**src/rtl/ant_pkg.sv**
```systemverilog
// Shared types and default widths for the instruction fetch front-end.
package ant_pkg;

  localparam int INSTR_WIDTH = 16;
  localparam int ADDR_WIDTH  = 8;

  typedef enum logic {
    IDLE = 1'b0,
    RUN  = 1'b1
  } fetch_state_t;

  typedef struct packed {
    logic [INSTR_WIDTH-1:0] instr;
    logic [ADDR_WIDTH-1:0]  pc;
  } fetch_entry_t;

endpackage

```
**src/rtl/instruction_fetch_fifo.sv**
```systemverilog
// Small prefetch FIFO of {instr, pc} entries; flush wins over push.
module fetch_fifo
  import ant_pkg::*;
#(
  parameter int DEPTH = 2,
  localparam int CNT_W = $clog2(DEPTH + 1)
) (
  input  logic             clock,
  input  logic             reset,
  input  logic             push,
  input  fetch_entry_t     push_data,
  input  logic             pop,
  input  logic             flush,
  output logic [CNT_W-1:0] count,
  output fetch_entry_t     head,
  output logic             empty
);

  localparam int PTR_W = (DEPTH > 1) ? $clog2(DEPTH) : 1;

  fetch_entry_t     mem [DEPTH];
  logic [PTR_W-1:0] wr_ptr_reg;
  logic [PTR_W-1:0] rd_ptr_reg;
  logic [CNT_W-1:0] count_reg;
  logic             do_push;
  logic             do_pop;

  assign empty   = (count_reg == '0);
  assign count   = count_reg;
  assign do_push = push && !flush;
  assign do_pop  = pop && !empty;
  // Masking keeps the head at zero whenever nothing valid is stored.
  assign head    = empty ? '0 : mem[rd_ptr_reg];

  always_ff @(posedge clock or negedge reset) begin
    if (!reset) begin
      wr_ptr_reg <= '0;
      rd_ptr_reg <= '0;
      count_reg  <= '0;
    end else if (flush) begin
      wr_ptr_reg <= '0;
      rd_ptr_reg <= '0;
      count_reg  <= '0;
    end else begin
      if (do_push) wr_ptr_reg <= wr_ptr_reg + PTR_W'(1);
      if (do_pop)  rd_ptr_reg <= rd_ptr_reg + PTR_W'(1);
      case ({do_push, do_pop})
        2'b10:   count_reg <= count_reg + CNT_W'(1);
        2'b01:   count_reg <= count_reg - CNT_W'(1);
        default: count_reg <= count_reg;
      endcase
    end
  end

  always_ff @(posedge clock) begin
    if (do_push) mem[wr_ptr_reg] <= push_data;
  end

  overflow_chk: assert property (@(posedge clock) disable iff (!reset)
    !(do_push && !do_pop && (count_reg == CNT_W'(DEPTH))));

endmodule

```
**src/rtl/instruction_fetch.sv**
```systemverilog
// Fetch front-end: PC, one-deep in-flight tracking, issue throttling and redirect flush.
module instruction_fetch #(
  parameter int INSTR_WIDTH = ant_pkg::INSTR_WIDTH,
  parameter int ADDR_WIDTH  = ant_pkg::ADDR_WIDTH,
  parameter int DEPTH       = 2,
  parameter logic [ADDR_WIDTH-1:0] RESET_PC = '0
) (
  input  logic                   clock,
  input  logic                   reset,
  input  logic                   fetch_en,
  input  logic                   redirect_valid,
  input  logic [ADDR_WIDTH-1:0]  redirect_pc,
  output logic                   imem_en,
  output logic [ADDR_WIDTH-1:0]  imem_addr,
  input  logic [INSTR_WIDTH-1:0] imem_rdata,
  output logic                   instr_valid,
  input  logic                   instr_ready,
  output logic [INSTR_WIDTH-1:0] instr,
  output logic [ADDR_WIDTH-1:0]  instr_pc
);

  import ant_pkg::*;

  localparam int CNT_W = $clog2(DEPTH + 1);
  localparam int OCC_W = CNT_W + 1;

  fetch_state_t          state_reg;
  fetch_state_t          state_next;
  logic [ADDR_WIDTH-1:0] pc_reg;
  logic [ADDR_WIDTH-1:0] pc_next;
  logic                  inflight_reg;
  logic [ADDR_WIDTH-1:0] inflight_pc_reg;
  logic [CNT_W-1:0]      fifo_count;
  logic                  fifo_empty;
  logic                  pop;
  logic                  issue;
  logic [OCC_W-1:0]      occupancy;
  fetch_entry_t          push_entry;
  fetch_entry_t          head_entry;

  assign pop       = instr_valid && instr_ready;
  // Slots already committed once this cycle's pop and the pending response settle.
  assign occupancy = OCC_W'(fifo_count) + OCC_W'(inflight_reg) - OCC_W'(pop);

  always_comb begin
    state_next = state_reg;
    issue      = 1'b0;
    pc_next    = pc_reg;
    case (state_reg)
      IDLE:    if (fetch_en)  state_next = RUN;
      RUN:     if (!fetch_en) state_next = IDLE;
      default: state_next = IDLE;
    endcase
    if (state_reg == RUN && !redirect_valid && occupancy < OCC_W'(DEPTH)) issue = 1'b1;
    if (redirect_valid)  pc_next = redirect_pc;
    else if (issue)      pc_next = pc_reg + ADDR_WIDTH'(1);
  end

  always_ff @(posedge clock or negedge reset) begin
    if (!reset) begin
      state_reg       <= IDLE;
      pc_reg          <= RESET_PC;
      inflight_reg    <= 1'b0;
      inflight_pc_reg <= '0;
    end else begin
      state_reg    <= state_next;
      pc_reg       <= pc_next;
      inflight_reg <= issue;
      if (issue) inflight_pc_reg <= pc_reg;
    end
  end

  assign push_entry.instr = imem_rdata;
  assign push_entry.pc    = inflight_pc_reg;

  // A redirect flushes the FIFO, which also drops the response landing this cycle.
  fetch_fifo #(
    .DEPTH(DEPTH)
  ) u_fifo (
    .clock     (clock),
    .reset     (reset),
    .push      (inflight_reg),
    .push_data (push_entry),
    .pop       (pop),
    .flush     (redirect_valid),
    .count     (fifo_count),
    .head      (head_entry),
    .empty     (fifo_empty)
  );

  assign imem_en     = issue;
  assign imem_addr   = pc_reg;
  assign instr_valid = !fifo_empty;
  assign instr       = head_entry.instr;
  assign instr_pc    = head_entry.pc;

endmodule

```
**config.mk**
```make
export PLATFORM = ihp-sg13g2
export DESIGN_NAME = instruction_fetch
export DESIGN_NICKNAME = d
export VERILOG_FILES = /design/src/rtl/ant_pkg.sv /design/src/rtl/instruction_fetch_fifo.sv /design/src/rtl/instruction_fetch.sv
export SDC_FILE = /design/constraint.sdc
export NUM_CORES = 1
export LEC_CHECK = 0
export BUFFER_PORTS_ARGS = -buffer_cell sg13g2_buf_4
export CAP_MARGIN = 30
export CORE_MARGIN = 20
export CORE_UTILIZATION = 45
export CTS_BUF_LIST = sg13g2_buf_8
export CTS_CLUSTER_DIAMETER = 120
export DETAILED_ROUTE_END_ITERATION = 6
export HOLD_SLACK_MARGIN = 0.03
export PLACE_DENSITY_LB_ADDON = 0.12
export SYNTH_ARGS = -nofsm -noshare
export SYNTH_HDL_FRONTEND = slang
export SYNTH_SLANG_ARGS = --single-unit
```
**constraint.sdc**
```tcl
create_clock -name clock -period 0.95 [get_ports clock]
set_input_delay 0.19 -clock clock [delete_from_list [all_inputs] [get_ports clock]]
set_output_delay 0.19 -clock clock [all_outputs]
set_load 0.02 [all_outputs]
```
==> results of run 1 <==
## per-layer routing
layer   global-route usage  vias to the layer above  share of wire
Metal5                   0                        -              0
Metal4            0.000579                        0          0.018
Metal3              0.0993                       34           0.44
Metal2               0.162                     1039           0.54
Metal1                   -                     1313              -
## cells in the final DEF (no fill, tap or decap), types with 2 or more instances in the layout
| cell type | n |
|---|---|
| nand2_1 | 33 |
| mux2_1 | 57 |
| dfrbpq_1 | 65 |
| buf_1 | 23 |
| a21oi_2 | 22 |
| dfrbpq_2 | 5 |
| inv_1 | 16 |
| tiehi | 48 |
| buf_2 | 13 |
| xnor2_1 | 7 |
| nor2_2 | 2 |
| and3_1 | 3 |
| buf_8 | 41 |
| nand4_1 | 2 |
| nor2_1 | 3 |
| inv_2 | 2 |
| xor2_1 | 2 |
| nand2b_2 | 2 |
| buf_4 | 53 |
| o21ai_1 | 9 |
| nor2b_1 | 2 |
| nand3_1 | 2 |
| a21oi_1 | 8 |
| nand2b_1 | 24 |
## logic make-up after synthesis
logic type,Yosys count,synth area share
multiplexers,57,0.175
flip-flops,70,0.581
other,1,0.00123
buffers and inverters,20,0.0320
AND/OR/NAND/NOR,83,0.124
AO/OA/AOI/OAI,41,0.0648
XOR/XNOR,9,0.0221
## layout make-up
class / instances / area (um2) / area share
sequential: 70 / 3440 / 0.412
multi-input combinational: 190 / 2410 / 0.290
timing repair buffer: 113 / 1620 / 0.194
clock buffer: 17 / 401 / 0.0481
tie: 48 / 348 / 0.0418
clock inverter: 14 / 76.2 / 0.00914
inverter: 5 / 36.3 / 0.00435
## stage by stage
step	hold slack, ns	area, um2
detailed placement	0.283	7400
global placement	0.282	7400
CTS	0.0400	8260
floorplan	0.222	6250
global route	0.0305	8340
finish	0.0545	8340
## power groups by stage
stage / sequential [mW] / clock, mW / combinational (mW)
after floorplan: 5.16 / 0 / 0.670
after global placement: 5.19 / 0 / 1.04
after detailed placement: 5.21 / 0 / 1.07
after CTS: 5.18 / 2.21 / 1.19
after global routing: 5.23 / 2.34 / 1.33
final: 5.17 / 2.17 / 1.20
## synthesized netlist by cell type
library cell  number  area share
dfrbpq_1          70        0.58
mux2_1            57        0.18
nand2_1           33       0.041
a21oi_1           29       0.045
nand2b_1          25       0.038
buf_1             10       0.012
o21ai_1            9       0.014
xnor2_1            7       0.017
inv_1              5      0.0046
nor2_1             4      0.0049
and3_1             3      0.0065
buf_8              3       0.012
buf_2              2      0.0031
nand3_1            2      0.0031
nand4_1            2      0.0037
nor2b_1            2      0.0031
nor4_1             2      0.0037
or2_1              2      0.0031
xor2_1             2      0.0049
a21o_1             1      0.0022
a21oi_2            1      0.0025
a22oi_1            1      0.0018
and2_1             1      0.0015
nand2b_2           1      0.0025
nand3b_1           1      0.0022
nor2_2             1      0.0018
nor2b_2            1      0.0022
nor3_1             1      0.0015
nor3_2             1      0.0028
or4_1              1      0.0025
tiehi              1      0.0012
## repair_timing
item                                   CTS  global route
endpoints found under the hold margin    0             0
resized for setup                       50            16
setup buffers                            8             4
pin swaps                                6             9
setup endpoints to repair               40            67
## worst paths after layout
kind	from	cells after the start	to	slack [ns]
max in group asynchronous	reset	2	state_reg$_DFF_PN0_	0.56
hold reg to reg	u_fifo.mem[0][6]$_DFFE_PP_	1	u_fifo.mem[0][6]$_DFFE_PP_	0.32
hold / removal	fetch_en	1	state_reg$_DFF_PN0_	0.05
min in group asynchronous	reset	2	imem_addr[5]$_DFFE_PN0P_	0.32
setup / recovery	u_fifo.count[0]$_DFFE_PN0P_	6	imem_en	-0.20
setup reg to reg	u_fifo.count[0]$_DFFE_PN0P_	8	imem_addr[5]$_DFFE_PN0P_	-0.14
==> results.json, run 1 <==
{
  "setup-tns-final_ns": -4.51,
  "first_pass_iters": 4,
  "leakage_nw": 333,
  "combPwrFrac": 0.141,
  "post-dp-hpwl_mm": 7.91,
  "ir_drop_v": 0.0185,
  "ys_seq_area_frac": 0.581,
  "clock_power_share": 0.254,
  "clk-insertion-delay-late_ns": 0.22,
  "grt_max_degree": 17,
  "finalCritPeriodShare": 1.21,
  "syn_avg_cell_area_um2": 21.0,
  "cts_max_path_buffers": 2,
  "htreeDepth": 4,
  "min_path_type": "in -> reg",
  "largest_reg_flops": 48,
  "synth_seq_cells": 70,
  "cap_violations": 0,
  "antenna_found_initial": 0,
  "yosysUniqueCellTypes": 31,
  "io_pins": 63,
  "worstSetupPathType": "reg -> out",
  "viasPerCell": 5.22,
  "grt_use_total": 0.0636,
  "synth_area_um2": 5900,
  "rsz0062_at_grt": "yes",
  "taps": 0,
  "end_kind": "primary output",
  "ctsHoldBuffers": 0,
  "start_kind": "flip-flop",
  "slew_violations": 0,
  "dieWidth_um": 155,
  "run_status": "complete, but fails checks",
  "numPortBuffers": 62,
  "vias": 2386,
  "netlist_instances": 281,
  "drt_wl_total_mm": 10.5,
  "yosys_warnings": 1,
  "ant_nets": 0,
  "utilization": 0.666,
  "grt_first_pass_wirelength_mm": 17.0,
  "fin_skew_ns": 0.00331,
  "core_area_um2": 12500,
  "overflow": 0,
  "fin_total_pwr_mw": 8.54,
  "internal-power_mw": 7.00,
  "critPathMaxFanout": 3,
  "gp_congestion": 0.514,
  "area_growth_pct": 41.2,
  "die-area_um2": 23900,
  "cp_slowest_cell": "dfrbpq_2",
  "wl_metal3_mm": 4.67,
  "p_switching_mw": 1.55,
  "path_cells": "nand2b_2 > a21oi_2 > o21ai_1 > or2_1 > inv_2 > buf_8",
  "rows": 29,
  "hold_violations": 0,
  "worst_pin_slew_ns": 0.186,
  "wire_per_inst_um": 23.1,
  "fin_ws_ns": -0.201,
  "cts_inserted_buffers": 17,
  "powerDensity_nw_per_um2": 1020,
  "drv_fanout": 1,
  "min_period_ns": 1.15,
  "initialDrtViolationCount": 89,
  "wl_metal4_um": 192,
  "swShare": 0.181,
  "place_ws_ns": -0.0865,
  "cts.sinks": 70,
  "critPathRequiredTime_ns": 0.76,
  "cts_tree": "done",
  "dieHeight_um": 155,
  "violations": "fanout limit, setup timing",
  "wl_metal2_mm": 5.69,
  "num-nets-final": 474,
  "num-fill-cells": 592,
  "grt_pass1_vias": 2665,
  "cts_root_buf": "buf_8",
  "clock.fmax_ghz": 0.869,
  "crit_buf_inv": 2,
  "placed_cells": 417,
  "start_util": 0.471,
  "timing.slew.headroom": 0.926,
  "diodes": 0,
  "arrival_ns": 0.96,
  "drc": 0,
  "path_delay_family": "simple AND/OR/NAND/NOR gates",
  "setup_viol": 37,
  "final_cells": 457,
  "clk_pin_slew_ns": 0.03,
  "drive_above_1_share": 0.317,
  "seqPwrFrac": 0.605,
  "cpPeakStageDelay_ns": 0.19
}
Note: power is estimated with default switching activity, not from simulation.
==> run 2: changes to the inputs <==
Settings changed: CORE_MARGIN 20 to 35, PLACE_DENSITY set to 0.71, PLACE_DENSITY_LB_ADDON 0.12 to not set, SLEW_MARGIN set to 10.
==> results.json, run 2 (synthesis gave the netlist of run 1 again) <==
{
  "min_path_type": "in -> reg",
  "num-nets-final": 485,
  "numPortBuffers": 62,
  "start_util": 0.471,
  "io_pins": 63,
  "ir_drop_v": 0.00730,
  "cts_root_buf": "buf_8",
  "wl_metal3_mm": 5.39,
  "drt_wl_total_mm": 11.7,
  "clock.fmax_ghz": 0.880,
  "place_ws_ns": -0.0737,
  "ctsHoldBuffers": 0,
  "wire_per_inst_um": 25.0,
  "rr_worst_depth": 7,
  "slew_violations": 0,
  "overflow": 0,
  "violations": "fanout limit, setup timing",
  "rows": 29,
  "grt_first_pass_wirelength_mm": 17.9,
  "critPathMaxFanout": 3,
  "core_area_um2": 12500,
  "dieHeight_um": 185,
  "final_cell_area_um2": 8710,
  "clk_pin_slew_ns": 0.03,
  "worst_pin_slew_ns": 0.202,
  "die-area_um2": 34100,
  "layout_commonest_cell": "dfrbpq_1",
  "final_cells": 468,
  "placed_cells": 425,
  "worstSetupPathType": "reg -> out",
  "cts_tree": "done",
  "cts.sinks": 70,
  "leakage_nw": 325,
  "grt_use_total": 0.0477,
  "grt_pass1_vias": 2680,
  "hold_violations": 0,
  "hold_path_startpoint": "fetch_en",
  "area_growth_pct": 47.4,
  "cap_violations": 0,
  "timing.slew.headroom": 0.920,
  "largest_reg_flops": 48,
  "powerDensity_nw_per_um2": 995,
  "htreeDepth": 4,
  "start_kind": "flip-flop",
  "setup-tns-final_ns": -4.64,
  "fin_total_pwr_mw": 8.66,
  "clk-insertion-delay-late_ns": 0.22,
  "regArea_um2": 3440,
  "drive_above_1_share": 0.312,
  "layout_common_cells": "dfrbpq_1 (65), mux2_1 (57), buf_8 (54)",
  "num-fill-cells": 540,
  "dpl_cell_area_um2": 7550,
  "antenna_found_initial": 0,
  "taps": 0,
  "crit_start": "u_fifo.count[0]$_DFFE_PN0P_",
  "vias": 2409,
  "rsz0062_at_grt": "yes",
  "ant_nets": 0,
  "critPathRequiredTime_ns": 0.76,
  "gp_congestion": 0.520,
  "holdWs_ns": 0.0544,
  "fin_ws_ns": -0.186,
  "cts_inserted_buffers": 17,
  "fin_skew_ns": 0.00460,
  "cts_max_path_buffers": 2,
  "run_status": "complete, but fails checks",
  "multiInputGateArea_um2": 2430,
  "finalCritPeriodShare": 1.20,
  "drc": 0,
  "initialDrtViolationCount": 96,
  "dieWidth_um": 185,
  "drv_fanout": 1,
  "wl_metal4_um": 97,
  "holdPathStages": 1,
  "end_kind": "primary output",
  "arrival_ns": 0.95,
  "grt_max_degree": 17,
  "min_period_ns": 1.14,
  "diodes": 0,
  "wl_metal2_mm": 6.20,
  "post-dp-hpwl_mm": 8.95,
  "first_pass_iters": 4,
  "viasPerCell": 5.15,
  "setup_viol": 39,
  "rr_startpoint": "u_fifo.count[0]$_DFFE_PN0P_",
  "utilization": 0.695
}
==> run 2: cell count changes in the layout (fill, tap and decap cells not counted), moves of 4 or more <==
cell / previous run / this run
a21oi_1: 8 / 4
a21oi_2: 22 / 26
buf_1: 23 / 35
buf_16: 0 / 4
buf_2: 13 / 5
buf_4: 53 / 43
buf_8: 41 / 54
==> run 2: path summary, 6_finish.rpt <==
| check | slack, ns | endpoint |
|---|---|---|
| setup / recovery | -0.19 | imem_en |
| hold / removal | 0.05 | state_reg$_DFF_PN0_ |
| max in group asynchronous | 0.53 | imem_addr[2]$_DFFE_PN0P_ |
| min in group asynchronous | 0.16 | imem_addr[5]$_DFFE_PN0P_ |
| setup reg to reg | -0.10 | inflight_pc_reg[2]$_DFFE_PN0P_ |
| hold reg to reg | 0.32 | u_fifo.mem[0][17]$_DFFE_PP_ |
==> run 2: worst max-delay path: stages, from the launching register on <==
cell and delay (ns):
dfrbpq_2 0.19, nand2b_2 0.11, a21oi_2 0.08, o21ai_1 0.09
or2_1 0.13, inv_2 0.05, buf_8 0.08
==> run 2: what timing repair did <==
action / in CTS / in global routing
pin swaps: 12 / 6
resized for setup: 74 / 4
setup endpoints to repair: 37 / 55
setup buffers: 16 / 5
endpoints found under the hold margin: 0 / 0
==> run 2: layout make-up <==
| type | instances | area share |
|---|---|---|
| tie cells | 48 | 0.0400 |
| inverters | 5 | 0.00354 |
| multi-input cells | 190 | 0.279 |
| clock inverters | 14 | 0.00875 |
| clock buffers | 17 | 0.0461 |
| repair buffers | 124 | 0.227 |
| flip-flops and latches | 70 | 0.395 |
==> run 2: power breakdown <==
part / switching, mW / internal [mW]
sequential: 0.256 / 4.92
clock: 0.826 / 1.34
combinational: 0.508 / 0.804
total: 1.59 / 7.07
==> run 2: layer usage <==
metal	share of wire	GRT usage
Metal5	0	0
Metal4	0.0083	0
Metal3	0.46	0.0802
Metal2	0.53	0.114
==> run 3: changes to the inputs <==
Settings changed: CORE_UTILIZATION 45 to 51, PLACE_DENSITY 0.71 to 0.79.
==> results.json, run 3 (synthesis gave the netlist of run 1 again) <==
{
  "critPathRequiredTime_ns": 0.76,
  "viasPerCell": 5.46,
  "drive_above_1_share": 0.319,
  "min_period_ns": 1.17,
  "diodes": 0,
  "die-area_um2": 31500,
  "post-dp-hpwl_mm": 9.28,
  "fin_ws_ns": -0.216,
  "finalCritPeriodShare": 1.23,
  "layout_common_cells": "dfrbpq_1 (65), mux2_1 (57), buf_8 (56)",
  "htreeDepth": 4,
  "hold_violations": 0,
  "violations": "fanout limit, setup timing",
  "dpl_cell_area_um2": 7410,
  "rsz0062_at_grt": "yes",
  "top_layer": "Metal4",
  "antenna_found_initial": 0,
  "rows": 27,
  "cts_root_buf": "buf_8",
  "worst_pin_slew_ns": 0.187,
  "path_delay_family": "simple AND/OR/NAND/NOR gates",
  "grt_first_pass_wirelength_mm": 19.4,
  "first_pass_iters": 4,
  "worstSetupPathType": "reg -> out",
  "core_area_um2": 11000,
  "cts_inserted_buffers": 17,
  "dieWidth_um": 178,
  "area_growth_pct": 49.8,
  "fin_skew_ns": 0.00624,
  "crit_buf_inv": 2,
  "io_pins": 63,
  "drc": 0,
  "cpPeakStageDelay_ns": 0.19,
  "cap_violations": 0,
  "drt_wl_total_mm": 12.7,
  "grt_pass1_vias": 2770,
  "min_path_type": "in -> reg",
  "gp_congestion": 0.527,
  "cts.sinks": 70,
  "num-fill-cells": 368,
  "grt_max_degree": 17,
  "end_kind": "primary output",
  "initialDrtViolationCount": 202,
  "clock.fmax_ghz": 0.858,
  "run_status": "complete, but fails checks",
  "place_ws_ns": -0.0987,
  "critPathMaxFanout": 3,
  "leakage_nw": 234,
  "path_cells": "nand2b_2 > a21oi_2 > o21ai_1 > or2_1 > inv_2 > buf_8",
  "wl_metal2_mm": 6.88,
  "vias": 2584,
  "numPortBuffers": 62,
  "setup_viol": 41,
  "cts_tree": "done",
  "wl_metal3_mm": 5.41,
  "ir_drop_v": 0.00866,
  "largest_reg_flops": 48,
  "start_util": 0.538,
  "grt_use_total": 0.0558,
  "arrival_ns": 0.98,
  "wl_metal4_um": 441,
  "taps": 0,
  "cts_max_path_buffers": 2,
  "wire_per_inst_um": 26.9,
  "cp_slowest_cell": "dfrbpq_2",
  "clk_pin_slew_ns": 0.03,
  "powerDensity_nw_per_um2": 987,
  "dieHeight_um": 178,
  "final_cell_area_um2": 8850,
  "overflow": 0,
  "start_kind": "flip-flop",
  "timing.slew.headroom": 0.925,
  "layout_commonest_cell": "dfrbpq_1",
  "num-nets-final": 490,
  "clk-insertion-delay-late_ns": 0.23,
  "drv_fanout": 1,
  "slew_violations": 0,
  "ant_nets": 0
}
==> run 3: power breakdown <==
group	switching [mW]	total, mW	internal, mW
logic	0.540	1.37	0.828
registers	0.276	5.20	4.92
clock network	0.819	2.16	1.34
==> run 3: final cells by class <==
| cell class | count | area, um2 | share of cell area |
|---|---|---|---|
| tie | 48 | 348 | 0.0394 |
| clock buffer | 17 | 401 | 0.0453 |
| clock inverter | 14 | 76.2 | 0.00862 |
| multi-input combinational | 190 | 2440 | 0.276 |
| sequential | 70 | 3440 | 0.389 |
| inverter | 5 | 41.7 | 0.00472 |
| timing repair buffer | 129 | 2100 | 0.238 |
==> run 3: layer usage <==
| layer | vias up | global-route usage |
|---|---|---|
| Metal5 | - | 0 |
| Metal4 | 0 | 0 |
| Metal3 | 72 | 0.0864 |
| Metal2 | 1167 | 0.143 |
| Metal1 | 1345 | - |
==> run 3: worst paths after layout <==
| kind | cells past startpoint | slack, ns | startpoint | end |
|---|---|---|---|---|
| setup / recovery | 6 | -0.22 | u_fifo.count[0]$_DFFE_PN0P_ | imem_en |
| hold / removal | 1 | 0.06 | fetch_en | state_reg$_DFF_PN0_ |
| setup reg to reg | 8 | -0.20 | u_fifo.count[0]$_DFFE_PN0P_ | inflight_pc_reg[4]$_DFFE_PN0P_ |
| hold reg to reg | 1 | 0.32 | u_fifo.mem[0][13]$_DFFE_PP_ | u_fifo.mem[0][13]$_DFFE_PP_ |
| max in group asynchronous | 2 | 0.53 | reset | inflight_pc_reg[6]$_DFFE_PN0P_ |
| min in group asynchronous | 1 | 0.17 | reset | u_fifo.wr_ptr_reg$_DFFE_PN0P_ |
==> run 3: per-stage QoR <==
stage | hold slack, ns | setup TNS, ns | power, mW | util | std cells
2_1_floorplan | 0.222 | 0 | 5.83 | - | 328
4_1_cts | 0.0419 | -5.22 | 8.74 | 0.799 | 471
3_3_place_gp | 0.283 | -0.186 | 6.24 | 0.675 | 420
3_5_place_dp | 0.283 | -1.08 | 6.31 | 0.675 | 420
5_1_grt | 0.0314 | -7.98 | 9.04 | 0.806 | 473
6_report | 0.0551 | -5.49 | 8.73 | 0.806 | 473
==> run 3: what timing repair did <==
item / 4_1_cts / 5_1_grt
pin swaps: 22 / 6
hold buffers: 0 / 0
endpoints found under the setup margin: 57 / 88
gates resized for setup: 90 / 12
setup buffers: 21 / 6
==> run 3: worst register-to-register path: stages (launching register included) <==
cell and delay (ns):
dfrbpq_2 0.20, nand2b_2 0.10, a21oi_2 0.06, o21ai_1 0.13, or2_1 0.13, buf_1 0.08
buf_2 0.08, buf_8 0.09, mux2_1 0.16
